**config.mk**
```make
export PLATFORM = asap7
export DESIGN_NAME = serial_adder_seq
export DESIGN_NICKNAME = d
export VERILOG_FILES = /design/src/rtl/serial_adder_seq.sv
export SDC_FILE = /design/constraint.sdc
export NUM_CORES = 1
export LEC_CHECK = 0
export ABC_AREA = 1
export BUFFER_PORTS_ARGS = -buffer_cell BUFx2_ASAP7_75t_R
export CAP_MARGIN = 20
export CORE_ASPECT_RATIO = 0.5
export CORE_MARGIN = 1.2
export CORE_UTILIZATION = 62
export CORNER = WC
export CTS_CLUSTER_DIAMETER = 10
export DETAILED_ROUTE_END_ITERATION = 16
export PLACE_DENSITY = 0.86
export SLEW_MARGIN = 20
export SYNTH_ARGS = -nofsm -noshare
export SYNTH_HDL_FRONTEND = slang
export SYNTH_SLANG_ARGS = --single-unit
```
**constraint.sdc**
```tcl
# times in ps, capacitances in fF
create_clock -name clk -period 580 [get_ports clk]
set_input_delay 58 -clock clk [delete_from_list [all_inputs] [get_ports clk]]
set_output_delay 58 -clock clk [all_outputs]
set_load 0.5 [all_outputs]
```
**src/rtl/serial_adder_seq.sv**
```systemverilog
// Bit-serial N-bit adder: operands load in parallel, one sum bit is produced per
// clock LSB-first through a half-adder/half-adder/OR full-adder cell and a carry
// flip-flop, and the result is published in parallel with a one-cycle done pulse.
module serial_adder_seq #(
    parameter int unsigned N = 8
) (
    input  logic         clk,
    input  logic         rst,
    input  logic         start,
    input  logic [N-1:0] a,
    input  logic [N-1:0] b,
    input  logic         cin,
    output logic         busy,
    output logic         done,
    output logic [N-1:0] sum,
    output logic         cout
);

    localparam int unsigned CntW = (N > 1) ? $clog2(N) : 1;

    typedef enum logic [0:0] {StIdle, StShift} state_e;

    state_e          state_q, state_d;
    logic [N-1:0]    opa_q, opa_d;
    logic [N-1:0]    opb_q, opb_d;
    logic [N-1:0]    acc_q, acc_d;
    logic [N-1:0]    sum_q, sum_d;
    logic            carry_q, carry_d;
    logic            cout_q, cout_d;
    logic            done_q, done_d;
    logic [CntW-1:0] cnt_q, cnt_d;

    logic            ha0_s, ha0_c, ha1_s, ha1_c;
    logic            fa_s, fa_c;
    logic [N-1:0]    acc_shift;

    // Full-adder cell on the current LSBs, and the accumulator with the new bit shifted in
    // from the top (written as a shift so that N=1 needs no special case).
    always_comb begin
        ha0_s     = opa_q[0] ^ opb_q[0];
        ha0_c     = opa_q[0] & opb_q[0];
        ha1_s     = ha0_s ^ carry_q;
        ha1_c     = ha0_s & carry_q;
        fa_s      = ha1_s;
        fa_c      = ha0_c | ha1_c;
        acc_shift = acc_q >> 1;
        acc_shift[N-1] = fa_s;
    end

    // Next-state: load on accepted start, shift one bit per edge, publish on the last bit.
    always_comb begin
        state_d = state_q;
        opa_d   = opa_q;
        opb_d   = opb_q;
        acc_d   = acc_q;
        sum_d   = sum_q;
        carry_d = carry_q;
        cout_d  = cout_q;
        cnt_d   = cnt_q;
        done_d  = 1'b0;
        unique case (state_q)
            StIdle: begin
                if (start) begin
                    opa_d   = a;
                    opb_d   = b;
                    carry_d = cin;
                    acc_d   = '0;
                    cnt_d   = '0;
                    state_d = StShift;
                end
            end
            StShift: begin
                carry_d = fa_c;
                acc_d   = acc_shift;
                opa_d   = opa_q >> 1;
                opb_d   = opb_q >> 1;
                cnt_d   = cnt_q + 1'b1;
                if (cnt_q == CntW'(N - 1)) begin
                    // sum/cout only ever change here, so no partial result is visible.
                    sum_d   = acc_shift;
                    cout_d  = fa_c;
                    done_d  = 1'b1;
                    state_d = StIdle;
                end
            end
            default: state_d = StIdle;
        endcase
    end

    // State register with asynchronous reset discarding any in-flight addition.
    always_ff @(posedge clk or posedge rst) begin
        if (rst) begin
            state_q <= StIdle;
            opa_q   <= '0;
            opb_q   <= '0;
            acc_q   <= '0;
            sum_q   <= '0;
            carry_q <= 1'b0;
            cout_q  <= 1'b0;
            done_q  <= 1'b0;
            cnt_q   <= '0;
        end else begin
            state_q <= state_d;
            opa_q   <= opa_d;
            opb_q   <= opb_d;
            acc_q   <= acc_d;
            sum_q   <= sum_d;
            carry_q <= carry_d;
            cout_q  <= cout_d;
            done_q  <= done_d;
            cnt_q   <= cnt_d;
        end
    end

    assign busy = (state_q == StShift);
    assign done = done_q;
    assign sum  = sum_q;
    assign cout = cout_q;

endmodule

```
# After elaboration in Yosys (flattened, before gate mapping)

Index checks and enable logic that the tools add are counted.

Register bits: 39
Memory bits (writable): 0
Latch bits: 0
Word-level logic and storage cells: 34
Memories: 0
Bits in read-only memories: 0

Bitwise gates (word level): 6
Muxes and demuxes: 15
Div/mod/pow operators: 0
Shift operators: 0
$mul: 0
Reduce and logical (&&, ||, !) cells: 1
Add/sub/neg operators: 1
Magnitude comparators: 0
Equal/unequal tests: 2

Operators by type and width:

| cell                                                           | number |
|---|---|
| 8-bit case mux with 2 select lines                             | 3 |
| 8-bit two-way mux                                              | 3 |
| 3-bit case mux with 2 select lines                             | 1 |
| 1-bit two-way mux                                              | 5 |
| 1-bit case mux with 2 select lines                             | 2 |
| 3-bit by 1-bit adder with 3-bit output (second input constant) | 1 |
| 3-bit equality test (second input constant)                    | 1 |
| 3-bit two-way mux                                              | 1 |
| 1-bit AND                                                      | 2 |
| 2-bit != test (second input constant)                          | 1 |
| 2-bit AND reduction                                            | 1 |
| 1-bit bitwise XOR                                              | 2 |
| 1-bit NOT                                                      | 1 |
| 1-bit bitwise OR                                               | 1 |

# Depth between registers and ports, before layout

Gate-level depths: netlist of the first run.

Depth in word-level cells: 4
Mapped depth: 6

# Worst setup path after synthesis of the first run

Ideal clock, no wire load.

Kind: reg2reg
From: reg opb_q[0]
To: reg sum_q[7] (netlist: sum[7])
Slack: 289.2 ps
Cell stages (with the launch flop): 6
Buffers on the path: 0
Period minus slack after synthesis: 290.8 ps
Data arrival time: 254.4 ps
Data required time: 543.6 ps
Setup time: 36.4 ps
Cells stage by stage: DFFASRHQNx1 INVx1 FAx1 INVx1 NAND3x1 NAND2x2

Word-level cells in the longest chain between the ends: 2

RTL lines:

| item                     | line | text |
|---|---|---|
| start: declaration       | 25   | `logic [N-1:0] opb_q, opb_d;` |
| start signal: assignment | 105  | `opb_q <= opb_d;` |
| 1-bit bitwise XOR        | 40   | `ha0_s = opa_q[0] ^ opb_q[0];` |
| 1-bit bitwise XOR        | 42   | `ha1_s = ha0_s ^ carry_q;` |
| end signal: assignment   | 107  | `sum_q <= sum_d;` |
| end: declaration         | 27   | `logic [N-1:0] sum_q, sum_d;` |

No other way between the ends.
A chain may end at the register's enable or synchronous reset.

# Final worst setup path of the first run

From: reg state_q (netlist: busy)
To: out busy

RTL lines:

| item                     | line | text |
|---|---|---|
| start: declaration       | 23   | `state_e state_q, state_d;` |
| start signal: assignment | 93   | `state_q <= StIdle;` |
| start signal: assignment | 103  | `state_q <= state_d;` |
| end: declaration         | 13   | `output logic busy,` |

No word-level cell between the ends.

==> results by stage, run 1 <==
Floorplanning:
- Measured along the x axis, the die boundary spans 12.1 um.
- The floorplan core area is 44.1 um2.
- The number of I/O pins is 31.
- For this configuration, the core starts out at a cell density of 0.657.
- The die footprint is 87.3 um2.
- The total number of placement rows is 17.
- The vertical die dimension is 7.24 um.

Critical path:
- Together, buffers and inverters on the worst path number 3.
- The worst setup path is captured at a primary output.
- In this design, the critical path's most frequently occurring cell is BUFx2.
- The required time at the worst-slack endpoint is 522 ps.
- Walking the worst path, the cells encountered are BUFx2 -> INVx2 -> BUFx2.
- For flop-to-flop paths, the worst setup slack is 144 ps.
- The worst reg2reg path endpoint is opa_q[1].
- The arrival time at the worst endpoint is 457 ps.
- The kind of start point of the critical path is a register.
- The type of the worst setup path is reg -> out.
- Measured in cells, the most critical reg-to-reg path has a length of 4.
- The launching point of the worst reg2reg path is busy.
- The largest single stage delay on the critical path is 159 ps.
- The cell type of the slowest stage on the worst timing path is DFFASRHQNx1.
- Along the worst path, the maximum fanout reaches 16.
- The kind of cell with the highest combined delay along the critical path is buffers and inverters.
- The critical path starts at busy.

Route:
- The average via count per standard cell is 6.03.
- Across all layers, the routed design uses 1797 vias.
- The detailed router finished its first iteration with 31 violations.
- The total length of routed wires is 445 um.
- The number of nets still failing antenna checks after routing is 0.
- The routed wirelength normalized by instance count is 1.49 um.
- Before antenna repair, the detailed router went through 2 iterations.
- The number of design rule violations left after detail routing is 0.

Yosys:
- By area the synthesized netlist is led by DFFASRHQNx1 (50%), OAI21x1 (8.0%), NAND2x2 (6.0%).
- After synthesis, the most frequently instantiated cells are DFFASRHQNx1 (38), INVx1 (30), OAI21x1 (20), NOR2x1 (14).
- For this run, the number of Yosys warnings is 1.
- The number of distinct library cells after synthesis is 23.
- The share of flip-flops with an asynchronous set or reset is 1.00.
- The most used flip-flop cell after synthesis is DFFASRHQNx1.
- The share of synthesized area in the top cell type comes to 0.497.
- The mean instance size in the synthesized netlist is 0.165 um2.
- The netlist area before placement is 29.0 um2.
- The library cell occupying the most area in the post-synthesis netlist is DFFASRHQNx1.
- The post-synthesis sequential area ratio is 0.497.
- By instance count, the leading cell after synthesis is DFFASRHQNx1.
- Synthesis produced a netlist whose cell count is 176.
- Synthesis inferred 38 register bits.

Power:
- The power density normalized to cell area is 7090 nW/um2.
- The peak ir drop on the vdd network is 3.03 mV.
- The static power due to leakage is 0.302 uW.

STA:
- Setup repair after global routing left no endpoint under its margin.
- The final-report max-slew violation count is 0.
- Timing would allow up to 1940 MHz.
- The worst clock skew is 8.08 ps.
- Setup violations remaining at the end of the flow were counted as 0.
- The number of hold-slack violations in the final timing report was 0.
- In this run the tightest slew margin relative to its limit is 0.412.
- The sum of negative setup slack is 0 ps.
- The post-layout minimum cycle time is 515 ps.
- The final clock period utilization by the worst path is 0.888.
- For the pin with the worst max-slew slack, the measured transition is 188 ps.

CTS:
- After clock tree synthesis, the clock-pin slew on the worst setup and hold paths is 58 ps.
- The insertion delay of the later-clocked pin in the worst-skew pair is 80 ps.
- The number of clock buffers added by TritonCTS is 5.
- In this run the deepest clock path goes through 2 buffers.
- The clock tree synthesis step divided the H-tree into 2 levels.
- Buffers added to address setup during post-CTS repair amount to 0.
- The clock sink count is 38.
- The clock tree from TritonCTS is done.
- The root cell of the clock tree is BUFx2.

GRT:
- The via count of the first global-routing pass is 1720.
- The overall overflow remaining after global route is 0.
- The maximum number of pins on one net before global-route repair is 39.
- The first-pass GRT wire length is 765 um.
- For this run, the total global-route usage over all layers was measured as 0.0688.

Layout:
- The share of cells above drive strength 1 is 0.337.
- The number of cells in the finished layout apart from fillers is 298.
- The final core utilization is 0.792.
- The antenna diode instance count is 0.
- The area growth from synthesis to final layout is 20.5%.
- The final net count is 284.

Run status:
- The flow ran to the end, and the final reports show no timing, DRC or antenna violations.

Placement:
- The total instance count after detailed placement is 270.
- The number of input and output port buffers inserted is 30.
- The estimated wirelength of the detail-placed design is 330 um.
- The routability congestion estimate from global placement is 0.543.

Run:
- The max capacitance violation total is 0.

Hold path:
- The type of the tightest min-delay check is in -> async.
==> cell families (layout without fill, tap and decap cells) <==
| logic type | after synthesis | count (layout) | share of synthesized area |
|---|---|---|---|
| compound gates | 47 | 47 | 0.200 |
| simple gates | 47 | 47 | 0.200 |
| buf+inv | 42 | 93 | 0.0950 |
| flops | 38 | 38 | 0.497 |
| fa+ha+maj | 1 | 1 | 0.00704 |
| other cells | 1 | 38 | 0.00151 |
==> metrics by stage <==
stage | cell area, um2 | hold WS (ps) | power, uW | setup slack, ps
2_1_floorplan | 30.6 | 63.5 | 207 | 289
3_3_place_gp | 32.7 | 81.9 | 215 | 165
3_5_place_dp | 32.7 | 82.5 | 218 | 152
4_1_cts | 34.6 | 11.5 | 248 | 65.8
5_1_grt | 34.9 | 2.48 | 259 | 47.7
6_report | 34.9 | 8.40 | 248 | 65.1
==> power by group <==
part / internal [uW] / leakage (uW) / switching [uW]
Sequential: 85.5 / 0.0805 / 15.2
Clock: 9.02 / 0.00860 / 21.4
Combinational: 44.9 / 0.213 / 71.4
==> cell usage in the layout, fill, tap and decap left out <==
master        n
BUFx2        55
DFFASRHQNx1  38
TIEHIx1      38
INVx1        29
OAI21x1      20
NOR2x1       14
NAND2x2      12
AOI21x1      12
NAND3x1       9
AO22x2        9
NAND2x1       5
AOI22x1       4
INVx2         3
OR3x1         3
NOR2x2        2
AO21x1        2
INVx4         2
BUFx6f        2
NOR3x2        1
INVx5         1
AND2x2        1
FAx1          1
INVx3         1
==> worst min-delay path, cell delays in order <==
cell	delay, ps
BUFx2	23
BUFx2	28
INVx2	34
==> worst max-delay path by stage <==
stage / depth (start not counted) / end
floorplan: 5 / sum[7]
CTS: 3 / busy
finish: 3 / busy
detailed placement: 4 / opb_q[4]
global placement: 4 / opb_q[6]
global route: 3 / busy
==> final cells by class <==
class                      count  area (um2)
sequential                    38        14.4
multi-input combinational     95        11.8
fill                         215        9.17
timing repair buffer          52        3.94
tie                           38        1.66
inverter                      33        1.55
tap                           34       0.991
clock buffer                   5       0.365
clock inverter                 3       0.248
==> routing by layer <==
layer / global-route usage / routed length (um) / vias to the layer above
M1: - / - / 690
M2: 0.148 / 169 / 989
M3: 0.138 / 209 / 97
M4: 0.0304 / 48 / 21
M5: 0.0212 / 17 / 0
M6: 0 / 0 / 0
M7: 0 / 0 / -
==> registers in the layout, indices dropped and copies added, names as in the netlist <==
name and flops:
opa_q 8, opb_q 8, sum 8, acc_q 7
cnt_q 3, busy 1, carry_q 1, cout 1
done 1
==> what timing repair did <==
item	in CTS	in global routing
hold buffers	17	1
gates resized for setup	0	0
endpoints found under the hold margin	17	11
Note: power is estimated with default switching activity, not from simulation.
==> run 2, diff against run 1 <==
CELL_PAD_IN_SITES_DETAIL_PLACEMENT = 1   (was default)
CELL_PAD_IN_SITES_GLOBAL_PLACEMENT = 1   (was default)
CORE_MARGIN = 1   (was 1.2)
CORE_UTILIZATION = 51   (was 62)
PLACE_DENSITY = default   (was 0.86)
PLACE_DENSITY_LB_ADDON = 0.1   (was default)
==> results by stage, run 2 (synthesis results as in run 1) <==
CTS:
- The clock sink count is 38.
- The root cell of the clock tree is BUFx4.
- No sink is reached through more buffers than the 2 on the longest clock path.
- For the worst-skew pair, the clock arrives at the later sink with an insertion delay of 82 ps.
- The clock tree from TritonCTS is done.
- After clock tree synthesis, the clock-pin slew on the worst setup and hold paths is 36 ps.
- The post-cts gate resize count is 0.
- Post-CTS timing repair inserted 0 buffers for setup.
- Clock tree synthesis inserted a total of 5 buffers.
- The H-tree was split into 2 levels.

Floorplanning:
- The effective utilization at floorplan is 0.531.
- The chip width is 12.7 um.
- The total area inside the core boundary comes to 54.6 um2.
- Pin placement for this block handled 31 I/O pins.
- The die covers 92.9 um2.
- The vertical die dimension is 7.33 um.
- The total number of placement rows is 19.

Hold path:
- The hold-critical path endpoint is opb_q[2].
- The worst hold path was traced through 3 stages.
- The type of the tightest min-delay check is in -> reg.
- The startpoint of the most critical hold path is b[2].

STA:
- The final clock period utilization by the worst path is 0.731.
- For this run, the top clock speed supported by timing is 2360 MHz.
- The number of hold-slack violations in the final timing report is 0.
- Setup repair after global routing left no endpoint under its margin.
- The worst relative slew slack is 0.378.
- The post-layout minimum cycle time is 424 ps.
- The final-report max-slew violation count is 0.
- For the pin with the worst max-slew slack, the measured transition is 199 ps.
- The clock arrives with 5.01 ps of skew.
- Setup violations remaining at the end of the flow were counted as 0.
- Adding up every negative setup slack in the final design gives 0 ps.

Layout:
- The final net count is 278.
- The finished layout holds 296 standard cells, fillers aside.
- The area growth from synthesis to final layout is 19.5%.
- The top cell types in the final layout, fill and taps aside, are BUFx2 (46), DFFASRHQNx1 (38), TIEHIx1 (38), INVx1 (29), OAI21x1 (20).
- The count of fill cells added during filler insertion is 409.
- The number of antenna diodes in the final layout is 0.
- The share of cells above drive strength 1 is 0.322.
- The most frequent standard cell in the layout excluding fill and tap cells is BUFx2.

Power:
- The sequential share of power is 0.398.
- In this run the power density over the cells is 7330 nW/um2.
- The combinational fraction of design power is 0.460.
- The peak ir drop on the vdd network is 3.59 mV.
- For this design the static power due to leakage is 0.297 uW.
- The net switching power is 109 uW.
- The clock power share is 0.142.
- The internal power is 144 uW.
- Of the total power, the share spent switching nets is 0.431.

Critical path:
- The delay contributed by the slowest stage of the critical path is 149 ps.
- Traced cell by cell, the critical path runs through INVx2 -> BUFx2.
- The type of the worst setup path is reg -> out.
- The arrival time at the worst endpoint is 366 ps.
- The worst reg2reg path endpoint is opa_q[1].
- The worst register-to-register path begins at busy.
- The kind of cell adding the most delay to the critical path is flip-flops.
- STA classifies the critical path startpoint as a register.
- The critical path contains buffers and inverters numbering 2 combined.
- At the worst endpoint, the required time is 522 ps.
- The cell type of the slowest stage on the worst timing path is DFFASRHQNx1.
- The worst-case register-to-register setup slack is 181 ps.
- The number of cells on the worst reg-to-reg path is 5.
- The type of destination of the critical path is a primary output.
- Along the worst path, the maximum fanout reaches 16.

Route:
- After detailed routing, the number of remaining DRC violations is 0.
- The total M3 wirelength after detailed routing is 234 um.
- The average via count per standard cell is 6.11.
- The total length of routed wires is 486 um.
- The number of nets still failing antenna checks after routing is 0.
- For this block, wires on M2 add up to 192 um.
- The routed wirelength normalized by instance count is 1.64 um.
- The first-pass iteration count of the detailed router is 3.
- The routed layout has 1810 vias.
- The DRC violation total after the first TritonRoute iteration is 46.
- The routed length on M4 is 36 um.

Run status:
- The flow ran to the end, and the final reports show no timing, DRC or antenna violations.

Placement:
- The count of buffers added on input and output ports is 30.
- At the end of routability-driven placement, the weighted congestion stood at 0.492.
- The total instance count after detailed placement is 274.
- The wire-length estimate of the detail-placed layout is 357 um.

GRT:
- The overall overflow remaining after global route is 0.
- The maximum number of pins on one net before global-route repair is 39.
- The via count of the first global-routing pass came to 1749.
- The global-route usage over all layers is 0.0723.
- The first-pass GRT wire length is 820 um.

Run:
- The max capacitance violation total is 0.
## run 2: worst max-delay path by stage
stage / startpoint / endpoint / slack, ps / cells past startpoint
finish: busy / busy / 156 / 2
global route: busy / busy / 144 / 2
CTS: busy / busy / 154 / 2
detailed placement: busy / opb_q[6] / 184 / 5
global placement: busy / opb_q[6] / 194 / 5
floorplan: opb_q[0] / sum[7] / 289 / 5
## run 2: what timing repair did
action	in CTS	in global routing
hold buffers	4	10
endpoints found under the setup margin	0	0
hold endpoints to repair	4	10
## run 2: worst register-to-register path, stage delays in order, from the launching register on
cell         delay, ps
DFFASRHQNx1        146
BUFx2               97
NAND2x2             37
INVx5               39
AOI22x1             29
NAND2x1             22
## run 2: cell type report
cell class	count	area, um2	share of cell area
timing repair buffer	46	3.35	0.0968
clock buffer	5	0.510	0.0147
multi-input combinational	95	11.8	0.340
inverter	33	1.56	0.0450
tap	38	1.11	0.0320
tie	38	1.66	0.0480
sequential	38	14.4	0.416
clock inverter	3	0.248	0.00715
## run 2: power groups by stage
stage	logic (uW)	clock network (uW)	registers [uW]
final	117	36.2	101
after CTS	117	37.2	101
after global placement	114	0	102
after global routing	124	38.8	102
after detailed placement	116	0	103
after floorplan	109	0	98.0
## run 2: through the flow
step           power, uW  utilization  hold slack [ps]  area (um2)  worst slack [ps]
6_report             254        0.635             3.18        34.6               156
5_1_grt              265        0.635            0.944        34.6               144
4_1_cts              255        0.621            0.261        33.9               154
3_5_place_dp         219        0.602             82.8        32.8               184
3_3_place_gp         216        0.602             81.9        32.8               194
2_1_floorplan        207            -             63.5        30.6               289
## run 2: routing by layer
layer | vias to the layer above | part of all wire | GRT usage
M7 | - | 0 | 0
M2 | 1014 | 0.40 | 0.155
M1 | 678 | - | -
M3 | 93 | 0.48 | 0.143
M6 | 0 | 0 | 0
M5 | 0 | 0.045 | 0.0314
M4 | 25 | 0.074 | 0.0284
==> run 3, diff against run 2 <==
ABC_AREA = 0   (was 1)
CORE_UTILIZATION = 42   (was 51)
clock period = 370 ps   (was 580 ps; I/O delays follow)
==> results by stage, run 3 <==
Critical path:
- The instance count on the critical path is 2.
- STA classifies the critical path startpoint as a register.
- The type of destination of the critical path is a primary output.
- For this run, the slowest stage of the critical path takes 125 ps.
- The maximum net fanout on the critical path is 19.
- The worst-case register-to-register setup slack is 24 ps.
- The arrival time at the worst endpoint is 315 ps.
- The worst-case reg-to-reg path depth is 2.
- At the worst endpoint, the required time is 333 ps.
- Grouping stages by cell kind, the critical path spends the most delay in flip-flops.
- The type of the worst setup path is reg -> out.
- The critical path contains buffers and inverters numbering 2 combined.
- Among all stages on the critical path, the largest delay is contributed by DFFASRHQNx1.
- The endpoint identified for the worst register-to-register timing path is done.
- The signal on the critical path passes through INVx3 -> BUFx2.
- The most critical setup path has its startpoint at busy.
- The launching point of the worst reg2reg path is busy.

STA:
- Clock skew on the completed layout was measured at 4.33 ps.
- The worst path needs 352 ps of the cycle, external delays included.
- The final number of setup-violating endpoints is 0.
- Setup repair after global routing left no endpoint under its margin.
- The number of hold-slack violations in the final timing report is 0.
- The sum of negative setup slack is 0 ps.
- The achievable clock frequency is 2840 MHz.
- The final-report max-slew violation count came to 0.
- The worst relative slew slack is 0.464.
- Dividing the final minimum period by the clock period gives 0.951.
- At the pin with the least slew margin, the transition time is 171 ps.

Hold path:
- The worst hold path belongs to the class in -> reg.
- The worst hold path passes through 3 cells.
- The startpoint of the most critical hold path is start.
- The hold-critical path endpoint is opa_q[3].

Route:
- The number of design rule violations left after detail routing is 0.
- The vias after detailed routing is 1697.
- The detail route stage leaves a number of antenna-violating nets equal to 0.
- Dividing the detail-routed wire length by the instance count gives 1.64 um.
- The first routing iteration left 62 violations.
- In the routed layout, each cell is associated on average with a via count of 6.13.
- The first-pass iteration count of the detailed router is 4.
- For this block, the routed nets add up to 453 um of wire.

Layout:
- In the layout the commonest cells are BUFx2 (41), DFFASRHQNx1 (38), TIEHIx1 (38), AOI21x1 (24).
- The area growth from synthesis to final layout is 22.5%.
- In the final layout, the share of cells above drive strength 1 is 0.342.
- The number of antenna diodes in the final layout is 0.
- For this run, the number of standard cells in the final layout without fillers is 277.
- The count of fill cells added during filler insertion is 421.
- The final net count is 257.
- The most frequent standard cell in the layout excluding fill and tap cells is BUFx2.

Floorplanning:
- The die footprint is 99.8 um2.
- After floorplanning, the core was sized to cover 60.1 um2.
- The initial utilization of the core area, before any placement, comes to 0.435.
- The die is 7.58 um tall.
- The number of I/O pins is 31.
- The total number of placement rows is 20.
- The floorplan step set the die width to 13.2 um.

Yosys:
- The mean instance size in the synthesized netlist is 0.160 um2.
- The netlist area before placement is 26.2 um2.
- The share of the Yosys chip area taken by registers is 0.551.
- The synthesized flop and latch total is 38.
- In the synthesized netlist, the cells that appear most often are DFFASRHQNx1 (38), AOI21x1 (24), NAND2x1 (17), OA211x2 (17), INVx1 (16).
- The share of flip-flops with an asynchronous set or reset is 1.00.
- The number of distinct library cells after synthesis is 21.
- By area the synthesized netlist is led by DFFASRHQNx1 (55%), AOI21x1 (11%), OA211x2 (7.6%).
- DFFASRHQNx1 takes more of the synthesized area than any other cell.
- The top cell type's share of synthesized area is 0.551.
- Counting every instance in the synthesized netlist gives 163.
- The dominant cell by count in the synthesized netlist is DFFASRHQNx1.
- The predominant post-synthesis flop cell is DFFASRHQNx1.
- The count of synthesis-stage warnings from yosys is 1.

Run status:
- The run finished with clean final reports.

Run:
- The max capacitance violation total is 0.

GRT:
- The via count of the first global-routing pass is 1734.
- The maximum number of pins on one net before global-route repair is 39.
- Global routing finished with a remaining overflow of 0.
- The global-route usage over all layers is 0.0606.
- The first global-routing pass estimated 782 um of wire.

CTS:
- The root cell of the clock tree is BUFx4.
- The clock slew at the register clock pins of the worst setup and hold paths is 33 ps.
- Buffers inserted during clock tree synthesis total 5.
- The clock tree from TritonCTS is done.
- The clock reaches the later pin of the worst-skew pair after 78 ps.
- The count of buffers added by post-CTS timing repair for setup is 0.
- The clock tree buffer depth is 2.
- Clock tree synthesis found a total of 38 sinks.
- In this run the number of H-tree levels came out at 2.

Placement:
- After detailed placement, the design holds a cell count of 266.
- In this run the tool buffered the top-level ports with 30 buffer cells.
- The HPWL after detailed placement is 322 um.
- The congestion estimate from routability-driven global placement came to 0.498.

Power:
- The static power due to leakage is 0.276 uW.
- The peak ir drop on the vdd network is 6.85 mV.
- For this design the ratio of total power to cell area is 14000 nW/um2.
## run 3: cell count changes after synthesis, sizes merged, moves of 6 or more
cell,change
AOI21,+12
OAI21,-11
OA211,+17
INV,-15
NAND3,-9
AND2,+8
NOR2,-15
AO22,-9
OR3,+6
## run 3: logic make-up (layout without fill, tap and decap cells)
logic type,Yosys count,in the layout,synth area share
compound gates,53,53,0.235
xor+xnor,1,1,0.00613
fa+ha+maj,1,1,0.00780
buf+inv,31,68,0.0713
flops,38,38,0.551
other cells,1,38,0.00167
simple gates,38,38,0.128
## run 3: worst reg2reg max path, stage delays in order (launching register included)
cell	delay [ps]
DFFASRHQNx1	125
OR4x1	108
INVx2	70
## run 3: timing repair
item                                    in CTS  in global routing
hold buffers                                 0                  3
gates resized for setup                      1                  0
endpoints found under the setup margin       1                  0
endpoints found under the hold margin        0                 11
## run 3: worst max path at each step
| stage | endpoint | slack, ps |
|---|---|---|
| 4_1_cts | busy | 16 |
| 3_3_place_gp | done | 40 |
| 5_1_grt | busy | 4 |
| 6_report | busy | 18 |
| 2_1_floorplan | sum[7] | 53 |
| 3_5_place_dp | done | 32 |
## run 3: stage by stage
| step | util | hold slack, ps | cell area, um2 | setup slack [ps] | power [uW] |
|---|---|---|---|---|---|
| finish | 0.533 | 9.49 | 32.0 | 18.3 | 450 |
| global route | 0.533 | 4.99 | 32.0 | 3.57 | 471 |
| CTS | 0.530 | 1.87 | 31.8 | 15.8 | 454 |
| detailed placement | 0.512 | 80.8 | 30.8 | 31.5 | 384 |
| global placement | 0.512 | 79.2 | 30.8 | 39.8 | 381 |
| floorplan | - | 71.9 | 27.8 | 53.5 | 350 |
## run 3: final cells by class
class / count / area, um2 / area share
repair buffers: 42 / 3.08 / 0.0960
multi-input cells: 93 / 9.84 / 0.307
inverters: 18 / 0.860 / 0.0268
flip-flops and latches: 38 / 14.4 / 0.449
clock buffers: 8 / 1.04 / 0.0323
tie cells: 38 / 1.66 / 0.0519
well taps: 40 / 1.17 / 0.0364
## run 3: power breakdown
part           leakage, uW  switching [uW]  internal, uW
logic                0.168            89.3          91.0
registers           0.0906            34.5           165
clock network       0.0182            30.0          40.3
total                0.276             154           296
## run 3: routing by layer
layer,vias up,track usage,wire length [um]
M1,646,-,-
M7,-,0,0
M5,0,0.0172,14
M2,946,0.136,191
M6,0,0,0
M3,88,0.116,206
M4,17,0.0294,40
